### src/rtl/rectifier_pkg.sv
// Shared types and default sizing for the two-channel rectifier arbiter.
package rectifier_pkg;

    localparam int N_DEF       = 16;
    localparam int FRAME_DEF   = 42;
    localparam int TIMEOUT_DEF = 15;

    typedef enum logic [1:0] {
        IDLE  = 2'd0,
        ISSUE = 2'd1,
        WAIT  = 2'd2
    } state_t;

    typedef logic ch_id_t;

endpackage

### src/rtl/rectifier_rr_grant.sv
// Two-way round-robin grant: on a tie the channel that was not served last wins.
module rectifier_rr_grant
    import rectifier_pkg::*;
(
    input  logic [1:0] valid_i,
    input  ch_id_t     last_grant_i,
    output ch_id_t     grant_o,
    output logic       any_o
);

    always_comb begin
        any_o   = |valid_i;
        grant_o = 1'b0;
        if (&valid_i) begin
            grant_o = ~last_grant_i;
        end else if (valid_i[1]) begin
            grant_o = 1'b1;
        end
    end

endmodule

### src/rtl/rectifier_arbiter.sv
// Shares one rectifier between two sample channels, one sample in flight at a time,
// with per-channel frame tracking and a stop-aware timeout on the rectifier result.
module rectifier_arbiter
    import rectifier_pkg::*;
#(
    parameter int N       = N_DEF,
    parameter int FRAME   = FRAME_DEF,
    parameter int TIMEOUT = TIMEOUT_DEF
) (
    input  logic         clk,
    input  logic         rst,
    input  logic         ch0_valid_i,
    input  logic [N-1:0] ch0_data_i,
    output logic         ch0_ready_o,
    input  logic         ch1_valid_i,
    input  logic [N-1:0] ch1_data_i,
    output logic         ch1_ready_o,
    output logic         rect_ready_o,
    output logic [N-1:0] rect_in_data_o,
    input  logic         rect_send_data_i,
    input  logic [N-1:0] rect_out_data_i,
    input  logic         rect_stop_i,
    output logic         res_valid_o,
    output logic [N-1:0] res_data_o,
    output logic         res_ch_o,
    output logic         res_last_o,
    output logic         err_timeout_o
);

    localparam int FW = (FRAME > 1) ? $clog2(FRAME) : 1;
    localparam int TW = $clog2(TIMEOUT + 1);

    state_t               state_q, state_d;
    logic [N-1:0]         hold_data_q, hold_data_d;
    ch_id_t               hold_ch_q, hold_ch_d;
    ch_id_t               last_grant_q, last_grant_d;
    logic [TW-1:0]        timer_q, timer_d;
    logic [1:0][FW-1:0]   frame_q, frame_d;
    logic                 res_valid_q, res_valid_d;
    logic [N-1:0]         res_data_q, res_data_d;
    ch_id_t               res_ch_q, res_ch_d;
    logic                 res_last_q, res_last_d;
    logic                 err_q, err_d;

    ch_id_t               grant;
    logic                 any_valid;
    logic                 at_last;

    rectifier_rr_grant u_grant (
        .valid_i      ({ch1_valid_i, ch0_valid_i}),
        .last_grant_i (last_grant_q),
        .grant_o      (grant),
        .any_o        (any_valid)
    );

    assign at_last = (frame_q[hold_ch_q] == FW'(FRAME - 1));

    always_comb begin
        state_d        = state_q;
        hold_data_d    = hold_data_q;
        hold_ch_d      = hold_ch_q;
        last_grant_d   = last_grant_q;
        timer_d        = timer_q;
        frame_d        = frame_q;
        res_valid_d    = 1'b0;
        res_data_d     = res_data_q;
        res_ch_d       = res_ch_q;
        res_last_d     = res_last_q;
        err_d          = 1'b0;
        ch0_ready_o    = 1'b0;
        ch1_ready_o    = 1'b0;
        rect_ready_o   = 1'b0;
        rect_in_data_o = '0;

        case (state_q)
            IDLE: begin
                if (any_valid && !rect_stop_i) begin
                    ch0_ready_o = (grant == 1'b0);
                    ch1_ready_o = (grant == 1'b1);
                    hold_data_d = grant ? ch1_data_i : ch0_data_i;
                    hold_ch_d   = grant;
                    state_d     = ISSUE;
                end
            end
            ISSUE: begin
                rect_ready_o   = 1'b1;
                rect_in_data_o = hold_data_q;
                timer_d        = '0;
                state_d        = WAIT;
            end
            WAIT: begin
                if (rect_send_data_i) begin
                    res_valid_d          = 1'b1;
                    res_data_d           = rect_out_data_i;
                    res_ch_d             = hold_ch_q;
                    res_last_d           = at_last;
                    frame_d[hold_ch_q]   = at_last ? '0 : frame_q[hold_ch_q] + FW'(1);
                    last_grant_d         = hold_ch_q;
                    state_d              = IDLE;
                end else if (!rect_stop_i) begin
                    // Fires on the TIMEOUT-th unstalled cycle spent waiting.
                    if (timer_q == TW'(TIMEOUT - 1)) begin
                        err_d        = 1'b1;
                        last_grant_d = hold_ch_q;
                        state_d      = IDLE;
                    end else begin
                        timer_d = timer_q + TW'(1);
                    end
                end
            end
            default: state_d = IDLE;
        endcase
    end

    always_ff @(posedge clk or posedge rst) begin
        if (rst) begin
            state_q      <= IDLE;
            hold_data_q  <= '0;
            hold_ch_q    <= 1'b0;
            last_grant_q <= 1'b1;
            timer_q      <= '0;
            frame_q      <= '0;
            res_valid_q  <= 1'b0;
            res_data_q   <= '0;
            res_ch_q     <= 1'b0;
            res_last_q   <= 1'b0;
            err_q        <= 1'b0;
        end else begin
            state_q      <= state_d;
            hold_data_q  <= hold_data_d;
            hold_ch_q    <= hold_ch_d;
            last_grant_q <= last_grant_d;
            timer_q      <= timer_d;
            frame_q      <= frame_d;
            res_valid_q  <= res_valid_d;
            res_data_q   <= res_data_d;
            res_ch_q     <= res_ch_d;
            res_last_q   <= res_last_d;
            err_q        <= err_d;
        end
    end

    assign res_valid_o   = res_valid_q;
    assign res_data_o    = res_data_q;
    assign res_ch_o      = res_ch_q;
    assign res_last_o    = res_last_q;
    assign err_timeout_o = err_q;

endmodule

### config.mk
export PLATFORM = ihp-sg13g2
export DESIGN_NAME = rectifier_arbiter
export DESIGN_NICKNAME = d
export VERILOG_FILES = /design/src/rtl/rectifier_pkg.sv /design/src/rtl/rectifier_rr_grant.sv /design/src/rtl/rectifier_arbiter.sv
export SDC_FILE = /design/constraint.sdc
export NUM_CORES = 1
export LEC_CHECK = 0
export BUFFER_PORTS_ARGS = -buffer_cell sg13g2_buf_2
export CAP_MARGIN = 20
export CORE_MARGIN = 17
export CORE_UTILIZATION = 45
export DETAILED_ROUTE_END_ITERATION = 7
export PLACE_DENSITY = 0.75
export SLEW_MARGIN = 40
export SYNTH_ARGS = -nofsm -noshare
export SYNTH_HDL_FRONTEND = slang
export SYNTH_SLANG_ARGS = --single-unit
### constraint.sdc
create_clock -name clk -period 1.6 [get_ports clk]
set_input_delay 0.32 -clock clk [delete_from_list [all_inputs] [get_ports clk]]
set_output_delay 0.32 -clock clk [all_outputs]
set_load 0.01 [all_outputs]
After elaboration in Yosys (flattened, before gate mapping):

Index checks and enable logic that the tools add are counted.

* flip-flop bits (word level): 56
* output and inout bits: 39
* bits of input ports: 54
* word-level logic and storage cells: 75

* bitwise operators: 2
* add/sub/neg operators: 2
* reduce and logical (&&, ||, !) cells: 13
* equal/unequal tests: 11
* mux-type cells: 33
* $lt $le $gt $ge: 2

Operator list (number)
* 16-bit two-way mux: 2
* 6-bit two-way mux: 4
* 1-bit two-way mux: 16
* 12-bit bitwise mux: 1
* 4-bit two-way mux: 3
* 2-bit != test (second input constant): 5
* 2-bit two-way mux: 4
* 4-bit one-hot mux with 2 select lines: 1
* 6-bit by 1-bit adder with 6-bit output (second input constant): 1
* 6-bit demux with 1-bit select: 1
* 6-bit equality test (second input constant): 1
* 3-bit != test (second input constant): 2
* 2-bit one-hot mux with 3 select lines: 1
* 2-bit AND reduction: 3
* 3-bit AND reduction: 2
* 4-bit by 1-bit adder with 4-bit output (second input constant): 1
* 4-bit equality test (second input constant): 1
* 4-bit AND reduction: 1
* 2-bit nonzero test: 2
* 2-bit by 1-bit equality test with 1-bit output (second input constant): 1
* 2-bit equality test (second input constant): 1
* 1-bit logical AND: 2
* 2-bit zero test: 1
* 1-bit by 2-bit less-than comparator with 1-bit output (second input constant): 1
* other kinds (4): 5

Logic depth before layout (Yosys ltp):

Gate-level depths: netlist (run 1).

* word-level depth: 5
* gate-level depth with buffers: 6
* gate-level depth less buffers: 4

Hierarchy:

From an unflattened synthesis (run 1), not the netlist that was laid out.

* cell total of the unflattened synthesis: 267
* area total of the unflattened synthesis: 4873.4 µm²

By module, submodules not included
* rectifier_arbiter: seq. area each 2743.4 µm², area an instance 4849.8 µm², instances 1, cells an instance 264
* rectifier_rr_grant: seq. area each 0.0 µm², area an instance 23.6 µm², instances 1, cells an instance 3

Worst setup path after synthesis (run 1):

No wires, ideal clock.

* kind: input to output
* start: input port ch0_valid_i
* end: output port ch0_ready_o
* data arrival time: 0.787 ns
* setup slack: 0.493 ns
* stages: 5
* path through: inv_1 > o21ai_1 > buf_4 > buf_8 > nor2b_1

* longest elaborated chain between the ends: 5

RTL lines
* from (decl): line rectifier_arbiter.sv:12 `input logic ch0_valid_i,`
* 2-bit AND reduction: line rectifier_rr_grant.sv:14 `if (&valid_i) begin`
* 1-bit two-way mux: line rectifier_rr_grant.sv:14
* 1-bit NOT: line rectifier_arbiter.sv:78 `ch0_ready_o = (grant == 1'b0);`
* 1-bit two-way mux *: line rectifier_arbiter.sv:77 `if (any_valid && !rect_stop_i) begin`
* 1-bit two-way mux *: line rectifier_arbiter.sv:75 `case (state_q)`
* to (decl): line rectifier_arbiter.sv:14 `output logic ch0_ready_o,`

Mark *: on every way between the ends. The rest lies on a longest branch, timed or not.

Worst setup path in the final report (run 1):

* start: register state_q[0]
* end: output port rect_in_data_o[9]

* longest elaborated chain between the ends: 2

RTL lines
* from (decl): line rectifier_arbiter.sv:33 `state_t state_q, state_d;`
* from (signal assigned): line rectifier_arbiter.sv:129 `state_q <= state_d;`
* 2-bit by 1-bit equality test with 1-bit output: line rectifier_arbiter.sv:75
* 16-bit two-way mux: line rectifier_arbiter.sv:75
* to (decl): line rectifier_arbiter.sv:19 `output logic [N-1:0] rect_in_data_o,`

Every way passes these cells.

==> results of run 1 <==
critical path: stages, from the launching register on:
cell,delay [ns]
dfrbpq_1,0.23
nor2b_2,0.21
buf_1,0.20
and2_1,0.13
buf_2,0.09
layer usage:
layer,vias to the layer above,GRT usage [%],part of all wire (%)
Metal5,-,0,0.068
Metal4,2,0,1.2
Metal3,24,10.9,51
Metal2,867,15.4,48
Metal1,1072,-,-
metrics by stage:
step | util [%] | hold WS, ns
detailed placement | 54.7 | 0.296
global route | 55.9 | 0.250
CTS | 55.9 | 0.264
floorplan | - | 0.277
finish | 55.9 | 0.279
global placement | 54.6 | 0.296
final timing paths:
path	startpoint	end	slack, ns	cells past startpoint
min reg2reg	frame_q[8]$_DFFE_PP0P_	frame_q[8]$_DFFE_PP0P_	0.31	1
min in group asynchronous	rst	hold_ch_q$_DFFE_PP0P_	0.40	2
max reg2reg	hold_ch_q$_DFFE_PP0P_	frame_q[11]$_DFFE_PP0P_	0.42	5
max in group asynchronous	rst	hold_data_q[2]$_DFFE_PP0P_	0.63	5
max	state_q[0]$_DFFE_PP0P_	rect_in_data_o[9]	0.19	4
min	rect_out_data_i[12]	res_data_o[12]$_DFFE_PP0P_	0.28	2
area by class of cell:
type | count | area (µm²)
multi-input combinational | 153 | 1980
sequential | 56 | 2740
fill | 571 | 4690
timing repair buffer | 117 | 1030
clock buffer | 9 | 131
inverter | 9 | 54.4
logic make-up (layout without fill, tap and decap cells):
kind of cell	after synthesis	in the layout
and+or+nand+nor	72	72
DFF	56	56
muxes	52	52
AOI/OAI and AO/OA	20	20
buffers and inverters	18	135
xor gates and xnor gates	9	9
sequential cells by signal, indices dropped and copies added (netlist names):
name           cells
last_grant_q       1
hold_data_q       16
res_ch_o           1
res_last_o         1
hold_ch_q          1
frame_q           12
err_timeout_o      1
res_valid_o        1
res_data_o        16
state_q            2
timer_q            4
cell usage in the layout (no fill, tap or decap):
master / n
inv_4: 1
buf_8: 1
xnor2_1: 5
buf_2: 92
nor2b_2: 2
mux2_2: 7
o21ai_1: 11
or2_1: 1
mux2_1: 45
nand2_1: 5
xor2_1: 4
nand2b_1: 3
a21oi_1: 3
dfrbpq_1: 56
nor3_1: 2
a21o_1: 4
buf_1: 24
nor2_1: 10
nor4_1: 2
and3_1: 2
buf_4: 9
and2_1: 21
nand3b_1: 4
nand4_1: 5
nor2b_1: 3
nor2_2: 2
and4_1: 2
nor3_2: 1
nand3_1: 7
a221oi_1: 2
inv_1: 8
where the power goes:
group / internal [mW] / total [mW] / switching (mW)
clock: 0.207 / 0.476 / 0.268
combinational: 0.656 / 1.13 / 0.476
sequential: 2.65 / 2.89 / 0.233
total: 3.52 / 4.49 / 0.978
==> results.sh, run 1 <==
export IMPL_status="finished clean"
export IMPL_via_per_inst=5.71
export IMPL_dpl_hpwl_um=7260
export IMPL_synth_comb_area_leader="multiplexers"
export IMPL_drv_fanout=0
export IMPL_synth_simple_gate_area_share_pct=14.0
export IMPL_drtPass1Iterations=4
export IMPL_grt_overflow_total=0
export IMPL_place_gp_congestion=0.588
export IMPL_power_density_nw_per_um2=756
export IMPL_tightest_slew_ns=0.296
export IMPL_dpl_cell_count=335
export IMPL_die_h_um=138
export IMPL_worstPathRequired_ns=1.28
export IMPL_tns_ns=0
export IMPL_synth_compound_area_share_pct=4.21
export IMPL_start_util_pct=46.2
export IMPL_slew_headroom_pct=88.2
export IMPL_grt_antenna_before_repair=0
export IMPL_fin_nets=400
export IMPL_wire_per_inst_um=25.6
export IMPL_first_global_vias=2150
export IMPL_crit_arrival_ns=1.09
export IMPL_synthXorXnorAreaFrac_pct=2.66
export IMPL_grt_max_degree=9
export IMPL_cts_tree="built"
export IMPL_grt_pass1_wl_um=13900
export IMPL_num_rows=27
export IMPL_synth_top_area_share_pct=55.9
export IMPL_synthCells=227
export IMPL_numPortBuffers=92
export IMPL_taps=0
export IMPL_synth_area_leaders="dfrbpq_1 56%, mux2_1 17%, and2_1 3.9%, mux2_2 2.8%, o21ai_1 2.0%"
export IMPL_drt_iter0_markers=61
export IMPL_yosys_area_top_type="dfrbpq_1"
export IMPL_avgSynthCellArea_um2=21.6
export IMPL_cts_made_buffers=9
export IMPL_cts_resized=0
export IMPL_drv_cap=0
export IMPL_slew_viol_final=0
export IMPL_ys_types=31
export IMPL_start_kind="flop"
export IMPL_drc=0
export IMPL_yosysMostFrequentCell="dfrbpq_1"
export IMPL_vias=1965
export IMPL_syn2layout_area_growth_pct=21.1
export IMPL_dieArea_um2=19200
export IMPL_ys_flop_type="dfrbpq_1"
export IMPL_worstSetupPathType="flop to primary output"
export IMPL_dr_wl_metal3_um=4450
export IMPL_fmax_mhz=711
export IMPL_dpl_cell_area_um2=5810
export IMPL_diodes=0
export IMPL_fin_crit_sh_pct=87.9
export IMPL_ant_nets=0
export IMPL_netlist_top_cells_count="56 x dfrbpq_1, 45 x mux2_1, 21 x and2_1"
export IMPL_fin_ws_ns=0.194
export IMPL_ctsHoldBuffers=0
export IMPL_clk_latency_ns=0.23
export IMPL_coreArea_um2=10600
export IMPL_final_cell_area_um2=5940
export IMPL_finalClockSkew_ns=0.00399
export IMPL_fin_cells=344
export IMPL_muxShareOfSynthArea_pct=19.5
export IMPL_die_w_um=138
export IMPL_leakage_nw=329
export IMPL_pre_cts_ws_ns=0.282
export IMPL_setup_viol=0
export IMPL_drive_gt1_share_pct=33.4
export IMPL_rsz0062_at_grt="false"
export IMPL_syn_cell_area_um2=4910
export IMPL_synth_nets=281
export IMPL_seq_area_frac_synth_pct=55.9
export IMPL_ys_warn_count=1
export IMPL_metal2Wirelength_um=4240
export IMPL_grt_total_usage_pct=6.43
export IMPL_min_path_type="input pin to flop"
export IMPL_path_clk_slew_ns=0.05
export IMPL_finalHoldViolCount=0
export IMPL_max_vdd_ir_drop_uv=7310
export IMPL_h_tree_depth=3
export IMPL_cts_root_buf="buf_4"
export IMPL_wirelength_um=8810
export IMPL_post_cts_setup_buffers=0
export IMPL_io_pins=93
export IMPL_cts_buffer_depth=2
export IMPL_end_kind="primary output"
export IMPL_layout_min_cycle_time_ns=1.41
export IMPL_path_max_fanout=8
export IMPL_wl_metal4_um=109
export IMPL_total_power_mw=4.49
export IMPL_cts_sinks=56
export IMPL_ys_ff_latch=56
(Power assumes the default switching activity.)
==> run 2, diff against run 1 <==
- CORE_UTILIZATION: 45 -> 52
- CTS_CLUSTER_SIZE: unset -> 6
- PLACE_DENSITY: 0.75 -> 0.82
- clock period: 1.6 -> 1.5 ns (I/O delays scaled with it)
==> run 2 against run 1 <==
Effect of this change:
- count of clock-buffer cells in the layout did not move
- sequential power is 7% higher
- global-route usage up 0.46 points
- via count fell by 1.1%
- clock skew about the same
- utilization grew 8.9 points
- highest routed layer is now Metal4
==> results.sh, run 2 (synthesis results as in run 1) <==
export IMPL_drtPass1Iterations=4
export IMPL_setup_viol=0
export IMPL_grt_busiest_layer="Metal2"
export IMPL_dpl_cell_area_um2=5780
export IMPL_leakage_nw=240
export IMPL_ctsHoldBuffers=0
export IMPL_cts_root_buf="buf_4"
export IMPL_cts_resized=0
export IMPL_die_w_um=131
export IMPL_layout_min_cycle_time_ns=1.35
export IMPL_layout_common_cells="96 x buf_2, 56 x dfrbpq_1, 45 x mux2_1"
export IMPL_tightest_slew_ns=0.261
export IMPL_path_clk_slew_ns=0.05
export IMPL_diodes=0
export IMPL_ant_nets=0
export IMPL_cts_sinks=56
export IMPL_io_pins=93
export IMPL_rsz0062_at_grt="false"
export IMPL_post_cts_setup_buffers=0
export IMPL_power_density_nw_per_um2=809
export IMPL_dpl_hpwl_um=6730
export IMPL_fin_nets=396
export IMPL_wire_per_inst_um=24.6
export IMPL_finalHoldViolCount=0
export IMPL_coreArea_um2=9120
export IMPL_start_util_pct=53.9
export IMPL_metal3_usage_pct=11.8
export IMPL_drv_fanout=0
export IMPL_end_kind="primary output"
export IMPL_crit_arrival_ns=1.05
export IMPL_worstSetupPathType="flop to primary output"
export IMPL_grt_total_usage_pct=6.89
export IMPL_h_tree_depth=3
export IMPL_vias=1943
export IMPL_drt_iter0_markers=103
export IMPL_mostFrequentLayoutCell="buf_2"
export IMPL_path_max_fanout=8
export IMPL_die_h_um=131
export IMPL_drc=0
export IMPL_via_per_inst=5.71
export IMPL_first_global_vias=2160
export IMPL_place_gp_congestion=0.554
export IMPL_drv_cap=0
export IMPL_taps=0
export IMPL_drive_gt1_share_pct=34.7
export IMPL_status="finished clean"
export IMPL_multi_input_area_um2=1980
export IMPL_cts_tree="built"
export IMPL_tns_ns=0
export IMPL_grt_use_metal4_pct=0
export IMPL_metal2_usage_pct=16.2
export IMPL_start_kind="flop"
export IMPL_max_vdd_ir_drop_uv=8260
export IMPL_finalClockSkew_ns=0.00442
export IMPL_grt_antenna_before_repair=0
export IMPL_ff_latch_area_um2=2740
export IMPL_min_path_type="input pin to flop"
export IMPL_grt_max_degree=9
export IMPL_clk_latency_ns=0.23
export IMPL_syn2layout_area_growth_pct=20.4
export IMPL_slew_viol_final=0
export IMPL_n_fill_cell=441
export IMPL_cts_buffer_depth=2
export IMPL_num_rows=25
export IMPL_fmax_mhz=743
export IMPL_post_route_util_pct=64.8
export IMPL_grt_overflow_total=0
export IMPL_dieArea_um2=17200
export IMPL_numPortBuffers=92
export IMPL_fin_crit_sh_pct=89.7
export IMPL_cts_made_buffers=9
export IMPL_wirelength_um=8350
export IMPL_worstPathRequired_ns=1.20
export IMPL_slew_headroom_pct=89.6
export IMPL_final_cell_area_um2=5910
export IMPL_grt_pass1_wl_um=13400
## run 2: cell type report
cell class,count,area share [%]
Clock buffer,9,2.21
Inverter,9,0.921
Multi-Input combinational cell,153,33.5
Sequential cell,56,46.4
Timing Repair Buffer,113,16.9
## run 2: worst max-delay path, stage by stage (launching register included)
cell	delay [ns]
dfrbpq_1	0.22
nor2b_1	0.19
buf_1	0.20
and2_1	0.13
buf_2	0.08
## run 2: worst paths after layout
path                                               start                     endpoint  slack (ns)  depth (start not counted)
worst max-delay path              state_q[0]$_DFFE_PP0P_            rect_in_data_o[9]        0.15                          4
worst min-delay path                  rect_out_data_i[8]    res_data_o[8]$_DFFE_PP0P_        0.26                          2
worst max register to register  last_grant_q$_DFFE_PP1P_  hold_data_q[10]$_DFFE_PP0P_        0.36                          4
worst min register to register    frame_q[4]$_DFFE_PP0P_       frame_q[4]$_DFFE_PP0P_        0.31                          1
max in group asynchronous                            rst   hold_data_q[1]$_DFFE_PP0P_        0.73                          4
min in group asynchronous                            rst       frame_q[0]$_DFFE_PP0P_        0.39                          2
## run 2: per-layer routing
layer | vias to the layer above | share of wire (%) | wire (µm)
Metal1 | 1061 | - | -
Metal2 | 872 | 49 | 4090
Metal3 | 10 | 51 | 4220
Metal4 | 0 | 0.48 | 40
Metal5 | - | 0 | 0
## run 2: power by group
group | switching (mW) | internal [mW] | total (mW)
clock network | 0.285 | 0.221 | 0.507
registers | 0.250 | 2.83 | 3.08
logic | 0.492 | 0.701 | 1.19
## run 2: per-stage QoR
step | hold slack [ns] | setup slack (ns) | cells | power, mW
6_report | 0.257 | 0.155 | 340 | 4.78
5_1_grt | 0.228 | 0.0530 | 340 | 5.02
3_3_place_gp | 0.298 | 0.200 | 331 | 4.27
2_1_floorplan | 0.277 | 0.0107 | 227 | 3.87
4_1_cts | 0.248 | 0.130 | 340 | 4.81
3_5_place_dp | 0.298 | 0.170 | 331 | 4.31
==> run 3, diff against run 2 <==
- PLACE_DENSITY: 0.82 -> 0.83
==> run 3 against run 2 <==
Effect of this change:
- final cell count fell by 0.29%
- via count increased by 2.3%
- first-iteration DRC count is 46% lower
- register-to-register slack worse by 0.03 ns
- routed wire length is 5.1% higher
- worst hold slack got worse by 0.0017 ns
- critical path type unchanged
- highest routed layer unchanged
==> results.sh, run 3 (synthesis results as in run 1) <==
export IMPL_dpl_hpwl_um=7140
export IMPL_dr_wl_metal3_um=4440
export IMPL_metal2Wirelength_um=4240
export IMPL_cts_sinks=56
export IMPL_first_global_vias=2184
export IMPL_coreArea_um2=9120
export IMPL_cts_tree="built"
export IMPL_vias=1987
export IMPL_drv_cap=0
export IMPL_cts_made_buffers=9
export IMPL_pre_cts_ws_ns=0.159
export IMPL_finalClockSkew_ns=0.00352
export IMPL_slew_headroom_pct=89.9
export IMPL_drt_iter0_markers=56
export IMPL_layout_min_cycle_time_ns=1.32
export IMPL_layout_common_cells="97 x buf_2, 56 x dfrbpq_1, 45 x mux2_1"
export IMPL_num_rows=25
export IMPL_min_delay_start="rect_out_data_i[3]"
export IMPL_topRoutingLayerUsed="Metal4"
export IMPL_leakage_nw=239
export IMPL_crit_arrival_ns=1.02
export IMPL_worstPathRequired_ns=1.20
export IMPL_syn2layout_area_growth_pct=20.2
export IMPL_status="finished clean"
export IMPL_min_path_type="input pin to flop"
export IMPL_io_pins=93
export IMPL_setup_viol=0
export IMPL_taps=0
export IMPL_h_tree_depth=3
export IMPL_fmax_mhz=755
export IMPL_worstSetupPathType="flop to primary output"
export IMPL_dpl_cell_count=330
export IMPL_hold_end="res_data_o[3]$_DFFE_PP0P_"
export IMPL_grt_overflow_total=0
export IMPL_fin_ws_ns=0.176
export IMPL_drv_fanout=0
export IMPL_fin_hold_ws_ns=0.256
export IMPL_cts_buffer_depth=2
export IMPL_drtPass1Iterations=4
export IMPL_max_vdd_ir_drop_uv=6700
export IMPL_ctsHoldBuffers=0
export IMPL_start_util_pct=53.9
export IMPL_path_max_fanout=8
export IMPL_cts_root_buf="buf_4"
export IMPL_n_fill_cell=447
export IMPL_dieArea_um2=17200
export IMPL_wirelength_um=8780
export IMPL_die_w_um=131
export IMPL_fin_cells=339
export IMPL_diodes=0
export IMPL_r2r_start="hold_ch_q$_DFFE_PP0P_"
export IMPL_die_h_um=131
export IMPL_mostFrequentLayoutCell="buf_2"
export IMPL_grt_antenna_before_repair=0
export IMPL_start_kind="flop"
export IMPL_post_route_util_pct=64.7
export IMPL_rsz0062_at_grt="false"
export IMPL_dpl_cell_area_um2=5770
export IMPL_place_gp_congestion=0.561
export IMPL_r2r_end="frame_q[11]$_DFFE_PP0P_"
export IMPL_rrSetupSlack_ns=0.33
export IMPL_ant_nets=0
export IMPL_tns_ns=0
export IMPL_path_clk_slew_ns=0.05
export IMPL_grt_total_usage_pct=7.23
export IMPL_slew_viol_final=0
export IMPL_grt_max_degree=9
export IMPL_power_density_nw_per_um2=814
export IMPL_finalHoldViolCount=0
export IMPL_fin_nets=395
export IMPL_numPortBuffers=92
export IMPL_fin_crit_sh_pct=88.2
export IMPL_wire_per_inst_um=25.9
export IMPL_drive_gt1_share_pct=35.1
export IMPL_end_kind="primary output"
export IMPL_drc=0
export IMPL_hold_path_depth=2
export IMPL_tightest_slew_ns=0.254
export IMPL_via_per_inst=5.86
export IMPL_reg2regPathDepth=5
export IMPL_clk_latency_ns=0.23
export IMPL_grt_pass1_wl_um=14000
export IMPL_total_power_mw=4.80
export IMPL_wl_metal4_um=100
export IMPL_final_cell_area_um2=5900
## run 3: cell types whose count changed in the layout (fill, tap and decap cells not counted), sizes merged
cell and change:
buf -1
## run 3: repair_timing
| item | 4_1_cts | 5_1_grt |
|---|---|---|
| gates resized for setup | 0 | 1 |
| setup buffers | 0 | 0 |
| endpoints found under the setup margin | 0 | 11 |
## run 3: worst max path at each step
stage | cells after the start | slack [ns] | end | startpoint
after floorplan | 1 | 0.01 | err_timeout_o$_DFF_PP0_ | rst
after detailed placement | 6 | 0.16 | hold_data_q[5]$_DFFE_PP0P_ | ch0_valid_i
after global routing | 4 | 0.09 | rect_in_data_o[6] | state_q[0]$_DFFE_PP0P_
after global placement | 6 | 0.20 | hold_data_q[5]$_DFFE_PP0P_ | ch0_valid_i
final | 4 | 0.18 | rect_in_data_o[9] | state_q[0]$_DFFE_PP0P_
after CTS | 4 | 0.06 | rect_in_data_o[15] | state_q[0]$_DFFE_PP0P_
## run 3: final cells by class
type | count | area, µm² | share of cell area, %
clock buffers | 9 | 131 | 2.21
inverters | 9 | 54.4 | 0.923
multi-input cells | 153 | 1980 | 33.6
flip-flops and latches | 56 | 2740 | 46.5
repair buffers | 112 | 989 | 16.8
## run 3: report_power, final
| group | total [mW] | switching, mW | internal (mW) |
|---|---|---|---|
| logic | 1.20 | 0.502 | 0.698 |
| registers | 3.09 | 0.259 | 2.83 |
| clock network | 0.512 | 0.291 | 0.221 |
## run 3: worst max-delay path, stage by stage (launching register included)
cell	delay, ns
dfrbpq_1	0.23
nor2b_2	0.21
buf_2	0.17
and2_1	0.11
buf_2	0.08
## run 3: per-layer routing
layer   GRT usage, %  up-vias
Metal1             -     1062
Metal2          16.9      892
Metal3          12.5       33
Metal4             0        0
Metal5             0        -
